This run uses the IHP SG13G2 PDK with a modified .lib file. The gates' delay, capacitance and power values were changed, so the results differ from those of the original IHP SG13G2. The other PDK files (.lef, .gds, wire RC) are unchanged.

## src/rtl/distribucion_pkg.sv

```systemverilog
// Shared types and constants for the switching-signal distributor.
package distribucion_pkg;

    typedef enum logic [1:0] {
        INACTIVO = 2'd0,
        ACTIVO   = 2'd1,
        MUERTO   = 2'd2
    } estado_t;

    localparam int CONT_W      = 8;
    localparam int MAX_CANALES = 16;

endpackage

```

## src/rtl/distribucion_salida_n_contador_tiempo_muerto.sv

```systemverilog
// Loadable dead-time down-counter; done marks the last dead cycle (value == 1).
module contador_tiempo_muerto
    import distribucion_pkg::*;
#(
    parameter int W = CONT_W
) (
    input  logic         clk,
    input  logic         rst_n,
    input  logic         load,
    input  logic         clear,
    input  logic [W-1:0] load_value,
    output logic [W-1:0] value,
    output logic         done
);

    logic [W-1:0] value_q;
    logic [W-1:0] value_d;

    always_comb begin
        value_d = value_q;
        if (load) begin
            value_d = load_value;
        end else if (clear) begin
            value_d = '0;
        end else if (value_q != '0) begin
            value_d = value_q - W'(1);
        end
    end

    always_ff @(posedge clk or negedge rst_n) begin
        if (!rst_n) begin
            value_q <= '0;
        end else begin
            value_q <= value_d;
        end
    end

    assign value = value_q;
    assign done  = (value_q == W'(1));

endmodule

```

## src/rtl/distribucion_salida_n.sv

```systemverilog
// Routes one switching signal to one of NUM_CANALES registered outputs with break-before-make dead time.
// Optional macro SYNC_ENTRADA_EN adds a 2-flop input synchroniser (latency 3 instead of 1).
module distribucion_salida_n
    import distribucion_pkg::*;
#(
    parameter int NUM_CANALES   = 4,
    parameter int SEL_W         = $clog2(NUM_CANALES),
    parameter int TIEMPO_MUERTO = 8,
    parameter int CANAL_RESET   = 0
) (
    input  logic                   clk,
    input  logic                   rst_n,
    input  logic                   enable,
    input  logic                   in_signal_conmutacion,
    input  logic [SEL_W-1:0]       select_salida,
    input  logic                   sel_valid,
    output logic [NUM_CANALES-1:0] out_signal_conmutacion,
    output logic [SEL_W-1:0]       canal_activo,
    output logic                   busy,
    output logic                   sel_error
);

    estado_t                estado_q, estado_d;
    logic [SEL_W-1:0]       canal_q, canal_d;
    logic [NUM_CANALES-1:0] out_q, out_d;
    logic                   busy_q, busy_d;
    logic                   sel_error_q, sel_error_d;
    logic                   in_eff;
    logic                   sel_ok;
    logic                   cont_load, cont_clear, cont_done;
    logic [CONT_W-1:0]      cont_value;

`ifdef SYNC_ENTRADA_EN
    logic [1:0] sync_q;

    always_ff @(posedge clk or negedge rst_n) begin
        if (!rst_n) begin
            sync_q <= '0;
        end else begin
            sync_q <= {sync_q[0], in_signal_conmutacion};
        end
    end

    assign in_eff = sync_q[1];
`else
    assign in_eff = in_signal_conmutacion;
`endif

    contador_tiempo_muerto #(.W(CONT_W)) u_contador (
        .clk        (clk),
        .rst_n      (rst_n),
        .load       (cont_load),
        .clear      (cont_clear),
        .load_value (CONT_W'(TIEMPO_MUERTO)),
        .value      (cont_value),
        .done       (cont_done)
    );

    assign sel_ok = sel_valid && (int'(select_salida) < NUM_CANALES);

    // Outputs are derived from the next state so the new channel appears on the same edge the dead time ends.
    always_comb begin
        estado_d    = estado_q;
        canal_d     = canal_q;
        cont_load   = 1'b0;
        sel_error_d = sel_valid && !sel_ok;

        if (!enable) begin
            estado_d = INACTIVO;
            if (sel_ok) canal_d = select_salida;
        end else begin
            case (estado_q)
                INACTIVO: begin
                    estado_d = ACTIVO;
                    if (sel_ok) canal_d = select_salida;
                end
                ACTIVO: begin
                    if (sel_ok && (select_salida != canal_q)) begin
                        canal_d   = select_salida;
                        cont_load = 1'b1;
                        estado_d  = MUERTO;
                    end
                end
                MUERTO: begin
                    if (sel_ok) begin
                        canal_d   = select_salida;
                        cont_load = 1'b1;
                    end else if (cont_done || (cont_value == '0)) begin
                        estado_d = ACTIVO;
                    end
                end
                default: estado_d = INACTIVO;
            endcase
        end

        cont_clear = (estado_d != MUERTO);
        busy_d     = (estado_d == MUERTO);
        out_d      = '0;
        if (estado_d == ACTIVO) out_d[canal_d] = in_eff;
    end

    always_ff @(posedge clk or negedge rst_n) begin
        if (!rst_n) begin
            estado_q    <= INACTIVO;
            canal_q     <= SEL_W'(CANAL_RESET);
            out_q       <= '0;
            busy_q      <= 1'b0;
            sel_error_q <= 1'b0;
        end else begin
            estado_q    <= estado_d;
            canal_q     <= canal_d;
            out_q       <= out_d;
            busy_q      <= busy_d;
            sel_error_q <= sel_error_d;
        end
    end

    assign out_signal_conmutacion = out_q;
    assign canal_activo           = canal_q;
    assign busy                   = busy_q;
    assign sel_error              = sel_error_q;

endmodule

```

## config.mk

```make
export PLATFORM = ihp-sg13g2
export DESIGN_NAME = distribucion_salida_n
export DESIGN_NICKNAME = d
export VERILOG_FILES = /design/src/rtl/distribucion_pkg.sv /design/src/rtl/distribucion_salida_n_contador_tiempo_muerto.sv /design/src/rtl/distribucion_salida_n.sv
export SDC_FILE = /design/constraint.sdc
export NUM_CORES = 1
export LEC_CHECK = 0
export ABC_AREA = 1
export BUFFER_PORTS_ARGS = -buffer_cell sg13g2_buf_4
export CORE_AREA = 20 20 83 86
export CTS_CLUSTER_SIZE = 6
export DETAILED_ROUTE_END_ITERATION = 8
export DIE_AREA = 0 0 103 106
export LIB_FILES = /design/modified/sg13g2_stdcell_typ_1p20V_25C.lib
export MAX_ROUTING_LAYER = Metal4
export PLACE_DENSITY = 0.72
export SYNTH_ARGS = -nofsm -noshare
export SYNTH_HDL_FRONTEND = slang
export SYNTH_HIERARCHICAL = 1
export SYNTH_SLANG_ARGS = --single-unit
```

## constraint.sdc

```tcl
create_clock -name clk -period 3.9 [get_ports clk]
set_input_delay 0.39 -clock clk [delete_from_list [all_inputs] [get_ports clk]]
set_output_delay 0.39 -clock clk [all_outputs]
set_load 0.01 [all_outputs]
```

## ihp-sg13g2_excerpts/config.mk

```make
# From ihp-sg13g2/config.mk (excerpt)
# A value set with ?= is a default, which the design's own settings replace.
export DONT_USE_CELLS += \
sg13g2_lgcp_1 \
sg13g2_sighold \
sg13g2_slgcp_1 \
sg13g2_dfrbp_2
export IO_PLACER_V ?= Metal2
export IO_PLACER_H ?= Metal3
export CORE_MARGIN ?= 17.5
export PLACE_DENSITY ?= 0.65
export MIN_ROUTING_LAYER    ?= Metal2
export MAX_ROUTING_LAYER    ?= Metal5
```

## ihp-sg13g2_excerpts/tech.lef

```lef
# From ihp-sg13g2/lef/sg13g2_tech.lef (excerpt)
LAYER Metal2
  TYPE ROUTING ;
  DIRECTION VERTICAL ;
  PITCH 0.48 ;
  WIDTH 0.20 ;
END Metal2
LAYER Metal3
  TYPE ROUTING ;
  DIRECTION HORIZONTAL ;
  PITCH 0.42 ;
  WIDTH 0.20 ;
END Metal3
LAYER Metal4
  TYPE ROUTING ;
  DIRECTION VERTICAL ;
  PITCH 0.48 ;
  WIDTH 0.20 ;
END Metal4
LAYER Metal5
  TYPE ROUTING ;
  DIRECTION HORIZONTAL ;
  PITCH 0.42 ;
  WIDTH 0.20 ;
END Metal5
# From ihp-sg13g2/lef/sg13g2_stdcell.lef (excerpt)
SITE CoreSite
  CLASS CORE ;
  SIZE 0.48 BY 3.78 ;
END CoreSite
```

## ihp-sg13g2_excerpts/setRC.tcl

```tcl
# From ihp-sg13g2/setRC.tcl (excerpt)
# kohm/um and pF/um, for estimates until the routed wires are extracted.
set_layer_rc -layer Metal2 -resistance 2.53519E-03 -capacitance 1.69121E-04
set_layer_rc -layer Metal3 -resistance 1.54329E-03 -capacitance 1.82832E-04
set_layer_rc -layer Metal4 -resistance 6.31424E-04 -capacitance 1.66454E-04
set_layer_rc -layer Metal5 -resistance 6.84051E-04 -capacitance 8.57431E-05
set_wire_rc -signal -resistance 2.07259E-03 -capacitance 1.73072E-04
set_wire_rc -clock -resistance 2.48603E-03 -capacitance 1.44812E-04
```

## ihp-sg13g2_excerpts/modified/cells.lib

```liberty
/* modified .lib: these are not the original PDK's values */
/* Excerpt of the modified library that the flow read. It holds, for a selection of cell families,
   the type with the most total area after synthesis of run 1. It also covers part of the worst
   setup path after synthesis of run 1. Delay tables are given for some arcs of that path, cut to
   the rows and columns near its slews and loads. Where several tables fit an arc's edges, the
   slowest sets its delay; tables that set no delay on this path are left out. The other tables are
   samples, cut to their first index points. Everything else is left out. */
/* /design/modified/sg13g2_stdcell_typ_1p20V_25C.lib (modified) */
library (sg13g2_stdcell_typ_1p20V_25C) {
  delay_model : table_lookup;
  capacitive_load_unit (1,pf);
  leakage_power_unit : "1pW";
  time_unit : "1ns";
  voltage_unit : "1V";
  input_threshold_pct_fall : 50;
  input_threshold_pct_rise : 50;
  nom_voltage : 1.2;
  output_threshold_pct_fall : 50;
  output_threshold_pct_rise : 50;
  slew_lower_threshold_pct_fall : 20;
  slew_lower_threshold_pct_rise : 20;
  slew_upper_threshold_pct_fall : 80;
  slew_upper_threshold_pct_rise : 80;
  power_lut_template (POWER_7x7ds1) {
    variable_1 : input_transition_time;
    variable_2 : total_output_net_capacitance;
  }
  lu_table_template (TIMING_DELAY_7x7ds1) {
    variable_1 : input_net_transition;
    variable_2 : total_output_net_capacitance;
  }
  power_lut_template (passive_POWER_7x1ds1) {
    variable_1 : input_transition_time;
  }
  cell (sg13g2_a21o_1) {
    area : 12.7008;
    cell_leakage_power : 159.879;
    pin (X) {
      direction : "output";
      function : "((A1*A2)+B1)";
      timing () {
        related_pin : "B1";
        timing_sense : positive_unate;
        timing_type : combinational;
        when : "(A1 * !A2)";
        cell_fall (TIMING_DELAY_7x7ds1) {
          index_1 ("0.0186, 0.0966");
          index_2 ("0.001, 0.0234");
          values ( \
            "0.170365, 0.292483", \
            "0.23162, 0.354441" \
          );
        }
      }
    }
    pin (A1) {
      direction : "input";
      capacitance : 0.00356003;
      rise_capacitance : 0.00355007;
      fall_capacitance : 0.00357;
    }
    pin (A2) {
      direction : "input";
      capacitance : 0.00367762;
      rise_capacitance : 0.00373532;
      fall_capacitance : 0.0036199;
    }
    pin (B1) {
      direction : "input";
      capacitance : 0.00344744;
      rise_capacitance : 0.00353171;
      fall_capacitance : 0.00336318;
    }
  }
  cell (sg13g2_and3_1) {
    area : 12.7008;
    cell_leakage_power : 152.528;
    pin (X) {
      direction : "output";
      function : "(A*B*C)";
      timing () {
        related_pin : "A";
        timing_sense : positive_unate;
        timing_type : combinational;
        cell_rise (TIMING_DELAY_7x7ds1) {
          index_1 ("0.174, 0.3294");
          index_2 ("0.001, 0.0234");
          values ( \
            "0.262177, 0.402729", \
            "0.323002, 0.467746" \
          );
        }
      }
    }
    pin (A) {
      direction : "input";
      capacitance : 0.00248501;
      rise_capacitance : 0.00247803;
      fall_capacitance : 0.00249197;
    }
    pin (B) {
      direction : "input";
      capacitance : 0.00246412;
      rise_capacitance : 0.0025054;
      fall_capacitance : 0.00242284;
    }
    pin (C) {
      direction : "input";
      capacitance : 0.00247203;
      rise_capacitance : 0.00252508;
      fall_capacitance : 0.00241898;
    }
  }
  cell (sg13g2_buf_16) {
    area : 45.36;
    cell_leakage_power : 1994.96;
    pin (X) {
      direction : "output";
      function : "A";
      timing () {
        related_pin : "A";
        timing_sense : positive_unate;
        timing_type : combinational;
        cell_rise (TIMING_DELAY_7x7ds1) {
          index_1 ("0.0186, 0.0966, 0.174");
          index_2 ("0.001, 0.3744, 0.624");
          values ( \
            "0.113059, 0.262483, 0.351486", \
            "0.189092, 0.340928, 0.429743", \
            "0.238413, 0.39432, 0.482742" \
          );
        }
      }
    }
    pin (A) {
      direction : "input";
      capacitance : 0.0168794;
      rise_capacitance : 0.0171624;
      fall_capacitance : 0.0165964;
    }
  }
  cell (sg13g2_dfrbpq_1) {
    area : 48.9888;
    cell_leakage_power : 612.619;
    pin (Q) {
      direction : "output";
      function : "IQ";
      timing () {
        related_pin : "CLK";
        timing_sense : non_unate;
        timing_type : rising_edge;
        cell_fall (TIMING_DELAY_7x7ds1) {
          index_1 ("0.0186, 0.0966");
          index_2 ("0.001, 0.0234");
          values ( \
            "0.246856, 0.334589", \
            "0.30703, 0.394965" \
          );
        }
      }
    }
    pin (CLK) {
      direction : "input";
      capacitance : 0.00360058;
      rise_capacitance : 0.00386016;
      fall_capacitance : 0.00329775;
      internal_power () {
        rise_power (passive_POWER_7x1ds1) {
          index_1 ("0.0186, 0.0966");
          values ( \
            "0.00651761, 0.00628969" \
          );
        }
      }
    }
    pin (D) {
      direction : "input";
      capacitance : 0.00184551;
      rise_capacitance : 0.00183239;
      fall_capacitance : 0.00185864;
    }
    pin (RESET_B) {
      direction : "input";
      capacitance : 0.00661266;
      rise_capacitance : 0.00662557;
      fall_capacitance : 0.00660189;
    }
    ff (IQ,IQN) {
      clear : "RESET_B'";
      clocked_on : "CLK";
      next_state : "D";
    }
  }
  cell (sg13g2_inv_1) {
    area : 5.4432;
    cell_leakage_power : 46.6224;
    pin (Y) {
      direction : "output";
      function : "!(A)";
    }
    pin (A) {
      direction : "input";
      capacitance : 0.00395708;
      rise_capacitance : 0.0040285;
      fall_capacitance : 0.00388568;
    }
  }
  cell (sg13g2_inv_4) {
    area : 10.8864;
    pin (Y) {
      direction : "output";
      function : "!(A)";
      timing () {
        related_pin : "A";
        timing_sense : negative_unate;
        timing_type : combinational;
        cell_rise (TIMING_DELAY_7x7ds1) {
          index_1 ("0.174, 0.3294, 0.6408");
          index_2 ("0.001, 0.0936, 0.156");
          values ( \
            "0.0554375, 0.234096, 0.307834", \
            "0.0670936, 0.309802, 0.402677", \
            "0.0799471, 0.419259, 0.54485" \
          );
        }
      }
    }
    pin (A) {
      direction : "input";
      capacitance : 0.0154851;
      rise_capacitance : 0.0157628;
      fall_capacitance : 0.0152073;
    }
  }
  cell (sg13g2_nand2_1) {
    area : 7.2576;
    cell_leakage_power : 110.494;
    pin (Y) {
      direction : "output";
      function : "!(A*B)";
      timing () {
        related_pin : "A";
        timing_sense : negative_unate;
        timing_type : combinational;
        cell_rise (TIMING_DELAY_7x7ds1) {
          index_1 ("0.0186, 0.0966");
          index_2 ("0.001, 0.0234");
          values ( \
            "0.0368032, 0.140714", \
            "0.0708031, 0.209811" \
          );
        }
      }
      internal_power () {
        related_pin : "B";
        rise_power (POWER_7x7ds1) {
          index_1 ("0.0186, 0.0966");
          index_2 ("0.001, 0.0234");
          values ( \
            "0.00203324, 0.00218702", \
            "0.00187423, 0.00204513" \
          );
        }
      }
    }
    pin (A) {
      direction : "input";
      capacitance : 0.00398258;
      rise_capacitance : 0.00404014;
      fall_capacitance : 0.00392502;
    }
    pin (B) {
      direction : "input";
      capacitance : 0.00410981;
      rise_capacitance : 0.00427252;
      fall_capacitance : 0.00394708;
    }
  }
  cell (sg13g2_nor2_2) {
    area : 10.8864;
    cell_leakage_power : 237.181;
    pin (Y) {
      direction : "output";
      function : "!(A+B)";
      timing () {
        related_pin : "A";
        timing_sense : negative_unate;
        timing_type : combinational;
        cell_fall (TIMING_DELAY_7x7ds1) {
          index_1 ("0.0186, 0.0966, 0.174");
          index_2 ("0.001, 0.0234, 0.039");
          values ( \
            "0.0461074, 0.099093, 0.133362", \
            "0.0953353, 0.179334, 0.221695", \
            "0.123023, 0.233587, 0.286812" \
          );
        }
      }
    }
    pin (A) {
      direction : "input";
      capacitance : 0.00690595;
      rise_capacitance : 0.00685154;
      fall_capacitance : 0.00696036;
    }
    pin (B) {
      direction : "input";
      capacitance : 0.00666914;
      rise_capacitance : 0.00684383;
      fall_capacitance : 0.00649444;
    }
  }
  cell (sg13g2_o21ai_1) {
    area : 9.072;
    cell_leakage_power : 86.1152;
    pin (Y) {
      direction : "output";
      function : "!((A1+A2)*B1)";
      timing () {
        related_pin : "B1";
        timing_sense : negative_unate;
        timing_type : combinational;
        when : "(!A1 * A2)";
        cell_fall (TIMING_DELAY_7x7ds1) {
          index_1 ("0.0966, 0.174");
          index_2 ("0.001, 0.0234, 0.039");
          values ( \
            "0.0569638, 0.183045, 0.255451", \
            "0.0692157, 0.22051, 0.297829" \
          );
        }
      }
      internal_power () {
        related_pin : "B1";
        rise_power (POWER_7x7ds1) {
          index_1 ("0.0186, 0.0966, 0.174");
          index_2 ("0.001, 0.0234");
          values ( \
            "0.00162257, 0.00211461", \
            "0.00147563, 0.00188848", \
            "0.00161769, 0.00174989" \
          );
        }
      }
    }
    pin (A1) {
      direction : "input";
      capacitance : 0.0043493;
      rise_capacitance : 0.00446879;
      fall_capacitance : 0.00422981;
    }
    pin (A2) {
      direction : "input";
      capacitance : 0.00430937;
      rise_capacitance : 0.00455053;
      fall_capacitance : 0.00406822;
    }
    pin (B1) {
      direction : "input";
      capacitance : 0.00414042;
      rise_capacitance : 0.00425651;
      fall_capacitance : 0.00402434;
    }
  }
  cell (sg13g2_or2_1) {
    area : 9.072;
    cell_leakage_power : 130.98;
    pin (X) {
      direction : "output";
      function : "(A+B)";
      timing () {
        related_pin : "A";
        timing_sense : positive_unate;
        timing_type : combinational;
        cell_fall (TIMING_DELAY_7x7ds1) {
          index_1 ("0.0966, 0.174");
          index_2 ("0.001, 0.0234");
          values ( \
            "0.239292, 0.367614", \
            "0.279486, 0.411106" \
          );
        }
      }
    }
    pin (A) {
      direction : "input";
      capacitance : 0.00348094;
      rise_capacitance : 0.00346761;
      fall_capacitance : 0.00349425;
    }
    pin (B) {
      direction : "input";
      capacitance : 0.00323894;
      rise_capacitance : 0.00331203;
      fall_capacitance : 0.00316583;
    }
  }
  cell (sg13g2_tiehi) {
    area : 7.2576;
    cell_leakage_power : 60.9694;
    pin (L_HI) {
      direction : "output";
      function : "1";
    }
  }
  cell (sg13g2_xor2_1) {
    area : 14.5152;
    cell_leakage_power : 151.55;
    pin (X) {
      direction : "output";
      function : "(A^B)";
      timing () {
        related_pin : "A";
        timing_sense : non_unate;
        timing_type : combinational;
        cell_rise (TIMING_DELAY_7x7ds1) {
          index_1 ("0.0186, 0.0966, 0.174");
          index_2 ("0.001, 0.0234");
          values ( \
            "0.112754, 0.366081", \
            "0.167692, 0.429633", \
            "0.201312, 0.48313" \
          );
        }
      }
    }
    pin (A) {
      direction : "input";
      capacitance : 0.00729649;
      rise_capacitance : 0.00738334;
      fall_capacitance : 0.00720964;
    }
    pin (B) {
      direction : "input";
      capacitance : 0.00652222;
      rise_capacitance : 0.0066253;
      fall_capacitance : 0.00641915;
    }
  }
}
```

(results with the modified .lib)
# [Cells and area after synthesis of run 1, for the excerpt's cell types]
[synth_cell_usage] lib_cell="dfrbpq_1" n=16 total_area_um2=783.8
[synth_cell_usage] lib_cell="nand2_1" n=26 total_area_um2=188.7
[synth_cell_usage] lib_cell="o21ai_1" n=18 total_area_um2=163.3
[synth_cell_usage] lib_cell="inv_1" n=25 total_area_um2=136.1
[synth_cell_usage] lib_cell="nor2_2" n=7 total_area_um2=76.2
[synth_cell_usage] lib_cell="buf_16" n=1 total_area_um2=45.4
[synth_cell_usage] lib_cell="a21o_1" n=3 total_area_um2=38.1
[synth_cell_usage] lib_cell="xor2_1" n=2 total_area_um2=29.0
[synth_cell_usage] lib_cell="and3_1" n=1 total_area_um2=12.7
[synth_cell_usage] lib_cell="inv_4" n=1 total_area_um2=10.9
[synth_cell_usage] lib_cell="or2_1" n=1 total_area_um2=9.1
[synth_cell_usage] lib_cell="tiehi" n=1 total_area_um2=7.3
[synth_cell_usage] lib_cell="types not in the excerpt (10)" n=26 total_area_um2=230.4
[synth_cell_usage] lib_cell="total" n=128 total_area_um2=1730.9

# [Cell delays on the worst setup path before layout of run 1]
# Ideal clock, no wire load.
[synth_path_start] path_kind="flip-flop to flip-flop" launch_clock_arrival_ns=0.0000
[synth_arcs] lib_cell="dfrbpq_1" arc="CLK to Q" edges="rise to fall" input_transition_ns=0.0000 fanout=5 load_cap_pF=0.0187 cell_delay_ns=0.3018 out_arrival_ns=0.3018
[synth_arcs] lib_cell="or2_1" arc="A to X" edges="fall to fall" input_transition_ns=0.1044 fanout=2 load_cap_pF=0.0101 cell_delay_ns=0.2955 out_arrival_ns=0.5973
[synth_arcs] lib_cell="nor3_2" arc="C to Y" edges="fall to rise" input_transition_ns=0.0964 fanout=2 load_cap_pF=0.0103 cell_delay_ns=0.2201 out_arrival_ns=0.8174
[synth_arcs] lib_cell="and3_1" arc="A to X" edges="rise to rise" input_transition_ns=0.2156 fanout=1 load_cap_pF=0.0040 cell_delay_ns=0.2976 out_arrival_ns=1.1150
[synth_arcs] lib_cell="inv_1" arc="A to Y" edges="rise to fall" input_transition_ns=0.0753 fanout=1 load_cap_pF=0.0040 cell_delay_ns=0.0640 out_arrival_ns=1.1791
[synth_arcs] lib_cell="o21ai_1" arc="B1 to Y" edges="fall to rise" input_transition_ns=0.0434 fanout=1 load_cap_pF=0.0078 cell_delay_ns=0.0659 out_arrival_ns=1.2450
[synth_arcs] lib_cell="nand2_2" arc="A to Y" edges="rise to fall" input_transition_ns=0.1339 fanout=2 load_cap_pF=0.0080 cell_delay_ns=0.1209 out_arrival_ns=1.3659
[synth_arcs] lib_cell="nand3_1" arc="A to Y" edges="fall to rise" input_transition_ns=0.0899 fanout=1 load_cap_pF=0.0040 cell_delay_ns=0.0944 out_arrival_ns=1.4603
[synth_arcs] lib_cell="inv_1" arc="A to Y" edges="rise to fall" input_transition_ns=0.0948 fanout=1 load_cap_pF=0.0041 cell_delay_ns=0.0728 out_arrival_ns=1.5331
[synth_arcs] lib_cell="o21ai_1" arc="A2 to Y" edges="fall to rise" input_transition_ns=0.0489 fanout=2 load_cap_pF=0.0109 cell_delay_ns=0.1561 out_arrival_ns=1.6892
[synth_arcs] lib_cell="nor2_2" arc="A to Y" edges="rise to fall" input_transition_ns=0.1652 fanout=6 load_cap_pF=0.0351 cell_delay_ns=0.2666 out_arrival_ns=1.9557
[synth_arcs] lib_cell="inv_4" arc="A to Y" edges="fall to rise" input_transition_ns=0.1850 fanout=4 load_cap_pF=0.0185 cell_delay_ns=0.0908 out_arrival_ns=2.0465
[synth_arcs] lib_cell="nor2_2" arc="A to Y" edges="rise to fall" input_transition_ns=0.0765 fanout=2 load_cap_pF=0.0109 cell_delay_ns=0.1163 out_arrival_ns=2.1628
[synth_arcs] lib_cell="a21o_1" arc="B1 to X" edges="fall to fall" input_transition_ns=0.0839 fanout=1 load_cap_pF=0.0039 cell_delay_ns=0.2377 out_arrival_ns=2.4005
[synth_arcs] lib_cell="nand2_1" arc="A to Y" edges="fall to rise" input_transition_ns=0.0587 fanout=1 load_cap_pF=0.0043 cell_delay_ns=0.0720 out_arrival_ns=2.4725
[synth_arcs] lib_cell="o21ai_1" arc="B1 to Y" edges="rise to fall" input_transition_ns=0.1028 fanout=1 load_cap_pF=0.0019 cell_delay_ns=0.0629 out_arrival_ns=2.5354
[synth_capture] t_arrival_ns=2.5354 required_time_ns=3.6803 setup_slack_ns=1.1449

(results with the modified .lib)
==> metrics.md, run 1 <==
| Metric | Value |
|---|---|
| Status | `finished, final reports clean` |
| Post-Syn Area | `1731 µm²` |
| Tapcells | `0` |
| Die area | `10,920 µm²` |
| Post-CTS sizing | `0` |
| Largest net degree at the start of global routing | `9` |
| Setup crit start kind | `register` |
| RSZ-0062 raised after global routing | `false` |
| Worst-margin pin slew | `0.5733 ns` |
| Hold crit path type | `in -> reg` |
| Grt total ovfl | `0` |
| Max-fanout violation count | `0` |
| Area delta synth->final | `14.67%` |
| Synth area leaders | `dfrbpq_1, nand2_1, o21ai_1` |
| Most frequent CP cell | `o21ai_1` |
| GR Layer Usage Metal3 | `0.05859` |
| Die Y | `106 µm` |
| Reg-to-reg startpoint | `u_contador/value[5]$_DFFE_PN0P_` |
| Commonest non-fill, non-tap cells in the layout | `nand2_1, inv_1, o21ai_1, dfrbpq_1, buf_4` |
| Leakage | `129.4 nW` |
| Min Clock Period, post-route | `3.091 ns` |
| Antenna-violating nets left | `0` |
| Final worst slack | `0.8086 ns` |
| Hold Vio Cnt, Final | `0` |
| Flop2flop setup slack | `0.81 ns` |
| WL per Instance | `17.58 µm` |
| Sequential element share of the synthesized area | `0.4528` |
| CTS Sinks | `16` |
| Commonest non-fill, non-tap cell in the layout | `nand2_1` |
| Hold-fix buffers, CTS | `0` |
| Number of remaining DRC errors | `0` |
| Fin cells | `154` |
| Top cell type's share of synthesized area | `0.4528` |
| Proportion of layout cells with a drive suffix above 1 | `0.2013` |
| Reg2reg path depth | `15` |
| First-pass GRT wire length | `4528 µm` |
| WP data required | `4.15 ns` |
| Metal2 usage | `0.1039` |
| Cells after Synth | `128` |
| Total GRT Usage | `0.05468` |
| Chip width | `103 µm` |
| Metal3 wire len | `1235 µm` |
| Crit. End Element | `register` |
| Yosys top cell by area | `dfrbpq_1` |
| Pwr Total | `287.6 µW` |
| Core area | `3774 µm²` |
| Clk_skew | `0.009442 ns` |
| Gpl congestion | `0.6086` |
| Setup slack at placement | `0.8835 ns` |
| Final WL | `2708 µm` |
| WS Path Type | `reg -> reg` |
| Antenna cells | `0` |
| Total negative setup slack | `0 ns` |
| CTS Root Cell | `buf_2` |
| WHS | `0.3021 ns` |
| HP Start | `enable` |
| DR vias | `813` |
| Nets | `163` |
| Starting Density | `0.4587` |
| Yosys warning total | `4` |
| Max-Cap Viols | `0` |
| Vias per cell | `5.279` |
| Clock Latency Late Sink | `0.44 ns` |
| Clock Path Buffers | `2` |
| WHS Endpoint | `estado_q[0]$_DFF_PN0_` |
| Worst-path clk slew | `0.12 ns` |
| Library cells used by synthesis | `22` |
| Crit path max fanout | `7` |
| Vias in the first global route | `806` |
| DR WL Metal4 | `35 µm` |
| Pwr dens | `144.9 nW/µm²` |
| Avg Cell Area, Syn | `13.52 µm²` |
| Fmax | `323.5 MHz` |
| GR peak layer | `Metal2` |
| Critical Path, Cell by Cell | `or2_1 -> nor3_2 -> and3_1 -> inv_1 -> o21ai_1 -> nand2_2 -> nand3_1 -> inv_1 -> o21ai_1 -> nor2_2 -> inv_4 -> nor2_2 -> nand2_2 -> nand2_1 -> o21ai_1` |
| Num CTS Buffers | `5` |
| Peak VDD IR | `0.0005761 V` |
| Rows | `16` |
| Initial antenna violation count | `0` |
| Postcts setup bufs | `0` |
| 1st-iter DRT viols | `51` |
| Worst R2R End | `u_contador/value[3]$_DFFE_PN0P_` |
| Dpl hpwl | `2193 µm` |
| WP data arrival | `3.35 ns` |
| TritonCTS clock tree | `done` |
| Drt pass-1 iters | `3` |
| Worst setup path startpoint | `u_contador/value[5]$_DFFE_PN0P_` |
| #FFs+latches synth | `16` |
| H-tree depth | `2` |
| Slowest-stage cell, CP | `dfrbpq_1` |
| Setup violators final | `0` |
| IO Port Bufs | `13` |
| WL Metal2 | `1437 µm` |
| Metal4 Track Usage GR | `0` |
| Num ports | `15` |
| Hold path depth | `3` |
| Normalized max-slew margin | `0.7714` |
| Fin crit share | `0.7927` |
| CP peak stage delay | `0.42 ns` |
| Dpl cells | `149` |
| Final Max Tran Viols | `0` |
-- cells in the mapped netlist (all sizes together) --
cell    number
buf          2
tiehi        1
o21ai       18
a21o         3
nand3        5
dfrbpq      16
nor2b        4
nand2b       2
or2          1
xor2         2
nor2        14
nand2       29
and3         1
nor3         2
tielo        1
inv         27
-- cell type report --
cell class | count | area, µm²
fillers | 225 | 1789
flip-flops and latches | 16 | 783.8
multi-input cells | 81 | 725.8
repair buffers | 16 | 210.5
inverters | 27 | 154.2
tie cells | 9 | 65.32
clock buffers | 5 | 45.36
-- through the flow --
step                utilization  cell area, µm²
floorplan                     -            1782
global placement         0.5139            1940
detailed placement       0.5139            1940
CTS                      0.5260            1985
global route             0.5260            1985
finish                   0.5260            1985
-- registers in the layout (all words and copies together) (netlist names) --
name	cells
canal_activo	2
out_signal_conmutacion	4
u_contador/value	8
estado_q	1
busy	1
-- where the power goes --
part | internal, mW | total [mW] | switching, mW
Sequential | 0.139 | 0.151 | 0.0117
Clock | 0.0203 | 0.0609 | 0.0405
Combinational | 0.0268 | 0.0760 | 0.0492
-- routing by layer --
layer,up-vias,share of wire
Metal5,-,0
Metal4,0,0.013
Metal3,12,0.46
Metal2,355,0.53
Metal1,446,-
-- worst max path at each step --
stage	to	slack, ns
after floorplan	u_contador/value[3]$_DFFE_PN0P_	1.14
final	u_contador/value[3]$_DFFE_PN0P_	0.81
after global routing	u_contador/value[1]$_DFFE_PN0P_	0.59
after CTS	u_contador/value[3]$_DFFE_PN0P_	0.82
after detailed placement	u_contador/value[3]$_DFFE_PN0P_	0.88
after global placement	u_contador/value[3]$_DFFE_PN0P_	0.95
-- kinds of logic after synthesis --
logic type             Yosys count  share of synthesized area
AND/OR/NAND/NOR                 58                     0.2862
XOR/XNOR                         2                    0.01677
flip-flops                      16                     0.4528
AO/OA/AOI/OAI                   21                     0.1164
other                            2                   0.008386
buffers and inverters           29                     0.1195
-- worst max-delay path: cells and delay by family, from the launching register on --
family / cells / cell delay, ns
flip-flops: 1 / 0.42
buffers and inverters: 3 / 0.28
AND/OR/NAND/NOR: 9 / 1.90
AO/OA/AOI/OAI: 3 / 0.28
(Power assumes the default switching activity.)
==> inputs of run 2 (changes only) <==
--- a/config.mk
+++ b/config.mk
@@ -13,7 +13,7 @@
 export DIE_AREA = 0 0 103 106
 export LIB_FILES = /design/modified/sg13g2_stdcell_typ_1p20V_25C.lib
 export MAX_ROUTING_LAYER = Metal4
-export PLACE_DENSITY = 0.72
+export PLACE_DENSITY = 0.75
 export SYNTH_ARGS = -nofsm -noshare
 export SYNTH_HDL_FRONTEND = slang
 export SYNTH_HIERARCHICAL = 1
==> constraint.sdc (replaced) <==
create_clock -name clk -period 2.6 [get_ports clk]
set_input_delay 0.26 -clock clk [delete_from_list [all_inputs] [get_ports clk]]
set_output_delay 0.26 -clock clk [all_outputs]
set_load 0.01 [all_outputs]
(results with the modified .lib)
==> run 2 against run 1 <==
Compared with the run above: the flow now finishes with violations (setup timing); critical endpoint is now u_contador/value[1]$_DFFE_PN0P_; worst hold slack got worse by 0.17 ns; critical path depth increased by 1; utilization increased by 4.7 points; first-iteration DRC count decreased by 20%; routed wire length increased by 11%; worst setup slack got worse by 0.95 ns; flip-flop and latch count unchanged; combinational power increased by 79%; die area unchanged; clock skew increased by 0.016 ns; register-to-register slack got worse by 0.95 ns; non-clock buffer count increased by 19.
==> metrics.md, run 2 (synthesis results as in run 1) <==
| Metric | Value |
|---|---|
| Peak VDD IR | `0.003301 V` |
| Setup crit start kind | `register` |
| Proportion of layout cells with a drive suffix above 1 | `0.2102` |
| Status | `finished, violations left` |
| Clock power share | `0.231` |
| Crit. End Element | `register` |
| IO Port Bufs | `13` |
| Reg2reg path depth | `16` |
| TritonCTS clock tree | `done` |
| Final Max Tran Viols | `0` |
| WL per Instance | `17.10 µm` |
| Rows | `16` |
| Clock Latency Late Sink | `0.45 ns` |
| Die area | `10,920 µm²` |
| Dpl hpwl | `2317 µm` |
| Clk_skew | `0.02591 ns` |
| Combinational share of power | `0.292` |
| H-tree depth | `2` |
| Num CTS Buffers | `5` |
| Grt total ovfl | `0` |
| DR WL Metal4 | `24 µm` |
| Die Y | `106 µm` |
| Violated checks | `setup timing` |
| WHS | `0.1278 ns` |
| WP data required | `2.91 ns` |
| Hold-fix buffers, CTS | `0` |
| Worst R2R End | `u_contador/value[1]$_DFFE_PN0P_` |
| Max-fanout violation count | `0` |
| Antenna-violating nets left | `0` |
| Min Clock Period, post-route | `2.742 ns` |
| Starting Density | `0.4587` |
| Worst-path clk slew | `0.14 ns` |
| Internal power | `299.4 µW` |
| CTS Root Cell | `buf_2` |
| WS Path Type | `reg -> reg` |
| Leakage | `118.4 nW` |
| Metal3 wire len | `1276 µm` |
| Chip width | `103 µm` |
| Worst setup path startpoint | `u_contador/value[5]$_DFFE_PN0P_` |
| Fmax | `364.7 MHz` |
| Dpl cells | `163` |
| Switching share of power | `0.3558` |
| Number of remaining DRC errors | `0` |
| DR vias | `855` |
| Fin crit share | `1.055` |
| Nets | `182` |
| Drt pass-1 iters | `4` |
| Tapcells | `0` |
| Initial antenna violation count | `0` |
| Worst-margin pin slew | `0.5552 ns` |
| Fin cells | `176` |
| 1st-iter DRT viols | `41` |
| Commonest non-fill, non-tap cells in the layout | `inv_1, buf_1, nand2_1, o21ai_1, dfrbpq_1` |
| Hold Vio Cnt, Final | `0` |
| WL Metal2 | `1710 µm` |
| First-pass GRT wire length | `4881 µm` |
| Reg-to-reg startpoint | `u_contador/value[5]$_DFFE_PN0P_` |
| Flop2flop setup slack | `-0.14 ns` |
| Num ports | `15` |
| Flop pwr share | `0.477` |
| Normalized max-slew margin | `0.7786` |
| WP data arrival | `3.05 ns` |
| Worst Setup EP | `u_contador/value[1]$_DFFE_PN0P_` |
| Gpl congestion | `0.5935` |
| Setup violators final | `8` |
| Crit path max fanout | `4` |
| Largest net degree at the start of global routing | `9` |
| Antenna cells | `0` |
| Vias in the first global route | `859` |
| Vias per cell | `4.858` |
| Commonest non-fill, non-tap cell in the layout | `inv_1` |
| Hold crit path type | `in -> reg` |
| Setup slack at placement | `-0.09473 ns` |
| Core area | `3774 µm²` |
| Area delta synth->final | `24.95%` |
| RSZ-0062 raised after global routing | `true` |
| Clock Path Buffers | `2` |
| Final WL | `3010 µm` |
| Fillers | `228` |
| Pwr dens | `215.0 nW/µm²` |
| Max-Cap Viols | `0` |
| Max FFs per register | `8` |
| Final worst slack | `-0.1418 ns` |
| Total GRT Usage | `0.05861` |
| CTS Sinks | `16` |
| NetSw | `165.5 µW` |
[run 2: through the flow]
stage	power [mW]	area (µm²)	TNS [ns]	util
global route	0.5029	2163	-2.776	0.5731
finish	0.4650	2163	-0.8204	0.5731
global placement	0.3495	2043	-0.1148	0.5413
CTS	0.4644	2128	-0.6254	0.5639
floorplan	0.3147	1784	-0.3235	-
detailed placement	0.3544	2043	-0.3757	0.5413
[run 2: power groups by stage]
stage               Combinational, mW  Sequential (mW)  Clock, mW
floorplan                      0.0845            0.230          0
global placement                0.123            0.226          0
detailed placement              0.127            0.228          0
CTS                             0.130            0.222      0.113
global route                    0.152            0.224      0.127
finish                          0.136            0.222      0.107
[run 2: worst min-delay path by stage]
stage | start | endpoint | slack (ns) | depth (start not counted)
after CTS | enable | estado_q[0]$_DFF_PN0_ | 0.12 | 3
after global placement | u_contador/value[7]$_DFFE_PN0P_ | u_contador/value[7]$_DFFE_PN0P_ | 0.57 | 2
after detailed placement | u_contador/value[3]$_DFFE_PN0P_ | u_contador/value[3]$_DFFE_PN0P_ | 0.58 | 2
after global routing | enable | estado_q[0]$_DFF_PN0_ | 0.07 | 3
final | enable | estado_q[0]$_DFF_PN0_ | 0.13 | 3
after floorplan | enable | estado_q[0]$_DFF_PN0_ | 0.41 | 2
[run 2: routing by layer]
layer,vias to the layer above,track usage,part of all wire
Metal4,0,0,0.0080
Metal1,484,-,-
Metal3,10,0.06386,0.42
Metal2,361,0.1099,0.57
Metal5,-,-,0
[run 2: layout make-up]
class	instances	area, µm²	share of cell area
clock buffer	8	67.13	0.03104
inverter	27	154.2	0.07131
multi-input combinational	81	740.3	0.3423
sequential	16	785.6	0.3633
tie	9	65.32	0.03020
timing repair buffer	35	350.2	0.1619
[run 2: critical path, stage by stage (launching register included)]
cell and delay [ns]:
dfrbpq_2 0.35, or2_1 0.26, nor3_2 0.19, and3_1 0.29, inv_1 0.07, o21ai_1 0.07, nand2_2 0.12, nand3_1 0.10
inv_1 0.08, o21ai_1 0.16, nor2_2 0.23, inv_4 0.09, buf_1 0.18, a21o_1 0.19, o21ai_1 0.09, nand2_1 0.09
inv_1 0.07
[run 2: timing repair]
action / in CTS / in global routing
setup buffers: 2 / 3
resized for setup: 1 / 4
pin swaps: 1 / 7
endpoints found under the setup margin: 7 / 9
==> inputs of run 3 (changes only) <==
--- a/config.mk
+++ b/config.mk
@@ -7,13 +7,13 @@
 export LEC_CHECK = 0
 export ABC_AREA = 1
 export BUFFER_PORTS_ARGS = -buffer_cell sg13g2_buf_4
-export CORE_AREA = 20 20 83 86
+export CORE_MARGIN = 20
+export CORE_UTILIZATION = 30
 export CTS_CLUSTER_SIZE = 6
 export DETAILED_ROUTE_END_ITERATION = 8
-export DIE_AREA = 0 0 103 106
 export LIB_FILES = /design/modified/sg13g2_stdcell_typ_1p20V_25C.lib
 export MAX_ROUTING_LAYER = Metal4
-export PLACE_DENSITY = 0.75
+export PLACE_DENSITY = 0.54
 export SYNTH_ARGS = -nofsm -noshare
 export SYNTH_HDL_FRONTEND = slang
 export SYNTH_HIERARCHICAL = 1
==> constraint.sdc (replaced) <==
create_clock -name clk -period 3.28 [get_ports clk]
set_input_delay 0.328 -clock clk [delete_from_list [all_inputs] [get_ports clk]]
set_output_delay 0.328 -clock clk [all_outputs]
set_load 0.01 [all_outputs]
(results with the modified .lib)
==> run 3 against run 2 <==
Compared with the run above: the flow now finishes without violations; cell area shrank 5.6%; combinational power shrank 31%; global-route usage shrank 1.3 points; register-to-register slack gained 0.41 ns; sequential power shrank 20%; fmax shrank 8.9%; non-clock buffer count shrank 15; routed wire length shrank 5.0%; critical path depth shrank 1; flip-flop and latch count is the same; critical endpoint is now u_contador/value[2]$_DFFE_PN0P_.
==> metrics.md, run 3 (synthesis results as in run 1) <==
| Metric | Value |
|---|---|
| Status | `finished, final reports clean` |
| Clock Latency Late Sink | `0.43 ns` |
| Clock Path Buffers | `2` |
| Fin cells | `158` |
| Flop2flop setup slack | `0.27 ns` |
| Leakage | `231.8 nW` |
| RSZ-0062 raised after global routing | `false` |
| 1st-iter DRT viols | `55` |
| Core area | `5412 µm²` |
| H-tree depth | `2` |
| Commonest non-fill, non-tap cells in the layout | `nand2_1, inv_1, o21ai_1, buf_4, dfrbpq_1` |
| Vias per cell | `5.013` |
| WP data arrival | `3.25 ns` |
| Crit path max fanout | `5` |
| Num CTS Buffers | `5` |
| Nets | `167` |
| Dpl cells | `151` |
| Gpl congestion | `0.6463` |
| Pwr dens | `182.0 nW/µm²` |
| Final Max Tran Viols | `0` |
| Worst-path clk slew | `0.09 ns` |
| Proportion of layout cells with a drive suffix above 1 | `0.1962` |
| Chip width | `116.0 µm` |
| Total GRT Usage | `0.04541` |
| Min Clock Period, post-route | `3.008 ns` |
| Drt pass-1 iters | `4` |
| Pwr Total | `371.6 µW` |
| CTS Sinks | `16` |
| GR Layer Usage Metal3 | `0.05621` |
| Layout Utilization | `0.3771` |
| Worst R2R End | `u_contador/value[2]$_DFFE_PN0P_` |
| Metal2 usage | `0.07636` |
| Hold Vio Cnt, Final | `0` |
| WL per Instance | `18.11 µm` |
| IO Port Bufs | `13` |
| WS Path Type | `reg -> reg` |
| Num ports | `15` |
| Grt total ovfl | `0` |
| Normalized max-slew margin | `0.8290` |
| Fin crit share | `0.9172` |
| GR peak layer | `Metal2` |
| Rows | `19` |
| Initial antenna violation count | `0` |
| Max-fanout violation count | `0` |
| Reg-to-reg startpoint | `u_contador/value[5]$_DFFE_PN0P_` |
| CTS Root Cell | `buf_4` |
| Commonest non-fill, non-tap cell in the layout | `nand2_1` |
| Max FFs per register | `8` |
| Family with the most delay on the worst path | `simple AND/OR/NAND/NOR gates` |
| Postcts setup bufs | `0` |
| Slowest-stage cell, CP | `dfrbpq_1` |
| Setup violators final | `0` |
| Die Y | `116.0 µm` |
| WHS Endpoint | `estado_q[0]$_DFF_PN0_` |
| Max-Cap Viols | `0` |
| HP Start | `enable` |
| Worst Path Buf+Inv | `4` |
| Vias in the first global route | `854` |
| Antenna cells | `0` |
| First-pass GRT wire length | `4816 µm` |
| Clk_skew | `0.01613 ns` |
| Tapcells | `0` |
| Antenna-violating nets left | `0` |
| Starting Density | `0.3198` |
| Hold crit path type | `in -> reg` |
| TritonCTS clock tree | `done` |
| Setup crit start kind | `register` |
| Dpl hpwl | `2191 µm` |
| CP peak stage delay | `0.39 ns` |
| Hold path depth | `3` |
| Final WL | `2861 µm` |
| WHS | `0.2598 ns` |
| Worst-margin pin slew | `0.4287 ns` |
| Largest net degree at the start of global routing | `9` |
| Total negative setup slack | `0 ns` |
| Crit. End Element | `register` |
| WP data required | `3.53 ns` |
| Area delta synth->final | `17.92%` |
| Hold-fix buffers, CTS | `0` |
| Critical Path, Cell by Cell | `or2_1 -> nor3_2 -> and3_1 -> inv_1 -> o21ai_1 -> nand2_2 -> nand3_1 -> inv_1 -> o21ai_1 -> nor2_2 -> buf_1 -> o21ai_1 -> nand2_1 -> nand2_1 -> inv_1` |
| Metal4 Track Usage GR | `0` |
| Fmax | `332.4 MHz` |
| Post-CTS sizing | `0` |
| Die area | `13,450 µm²` |
| Reg2reg path depth | `15` |
| Number of remaining DRC errors | `0` |
| Peak VDD IR | `0.001009 V` |
| DR vias | `792` |
run 3: final cells by class:
class / instances / area (µm²)
fill: 363 / 3371
sequential: 16 / 783.8
multi-input combinational: 81 / 725.8
timing repair buffer: 20 / 239.5
inverter: 27 / 154.2
clock buffer: 5 / 72.58
tie: 9 / 65.32
run 3: worst register-to-register path: cells and delay by family, from the launching register on:
| family | cells | stage delay [ns] |
|---|---|---|
| AOI/OAI and AO/OA | 3 | 0.33 |
| and+or+nand+nor | 8 | 1.57 |
| DFF | 1 | 0.39 |
| buffers and inverters | 4 | 0.54 |
run 3: how the worst max path moves through the flow:
stage	start	endpoint	slack [ns]	cells past startpoint
floorplan	u_contador/value[5]$_DFFE_PN0P_	u_contador/value[3]$_DFFE_PN0P_	0.52	15
global placement	u_contador/value[5]$_DFFE_PN0P_	u_contador/value[3]$_DFFE_PN0P_	0.15	15
detailed placement	u_contador/value[5]$_DFFE_PN0P_	u_contador/value[3]$_DFFE_PN0P_	0.14	15
CTS	u_contador/value[5]$_DFFE_PN0P_	u_contador/value[3]$_DFFE_PN0P_	0.09	15
global route	u_contador/value[5]$_DFFE_PN0P_	u_contador/value[2]$_DFFE_PN0P_	0.06	15
finish	u_contador/value[5]$_DFFE_PN0P_	u_contador/value[2]$_DFFE_PN0P_	0.27	15
run 3: per-stage QoR:
| stage | setup slack [ns] | cell area (µm²) |
|---|---|---|
| 2_1_floorplan | 0.5249 | 1782 |
| 3_3_place_gp | 0.1540 | 1954 |
| 3_5_place_dp | 0.1446 | 1954 |
| 4_1_cts | 0.09318 | 2027 |
| 5_1_grt | 0.05803 | 2041 |
| 6_report | 0.2716 | 2041 |
run 3: routing by layer:
metal / share of wire / wire (µm) / vias to the layer above
Metal1: - / - / 454
Metal4: 0.0091 / 26 / 0
Metal2: 0.51 / 1472 / 334
Metal5: 0 / 0 / -
Metal3: 0.48 / 1361 / 4
run 3: report_power, final:
group | total [mW] | internal [mW] | switching, mW
clock network | 0.0993 | 0.0450 | 0.0541
logic | 0.0940 | 0.0327 | 0.0613
registers | 0.178 | 0.166 | 0.0121
total | 0.372 | 0.244 | 0.127
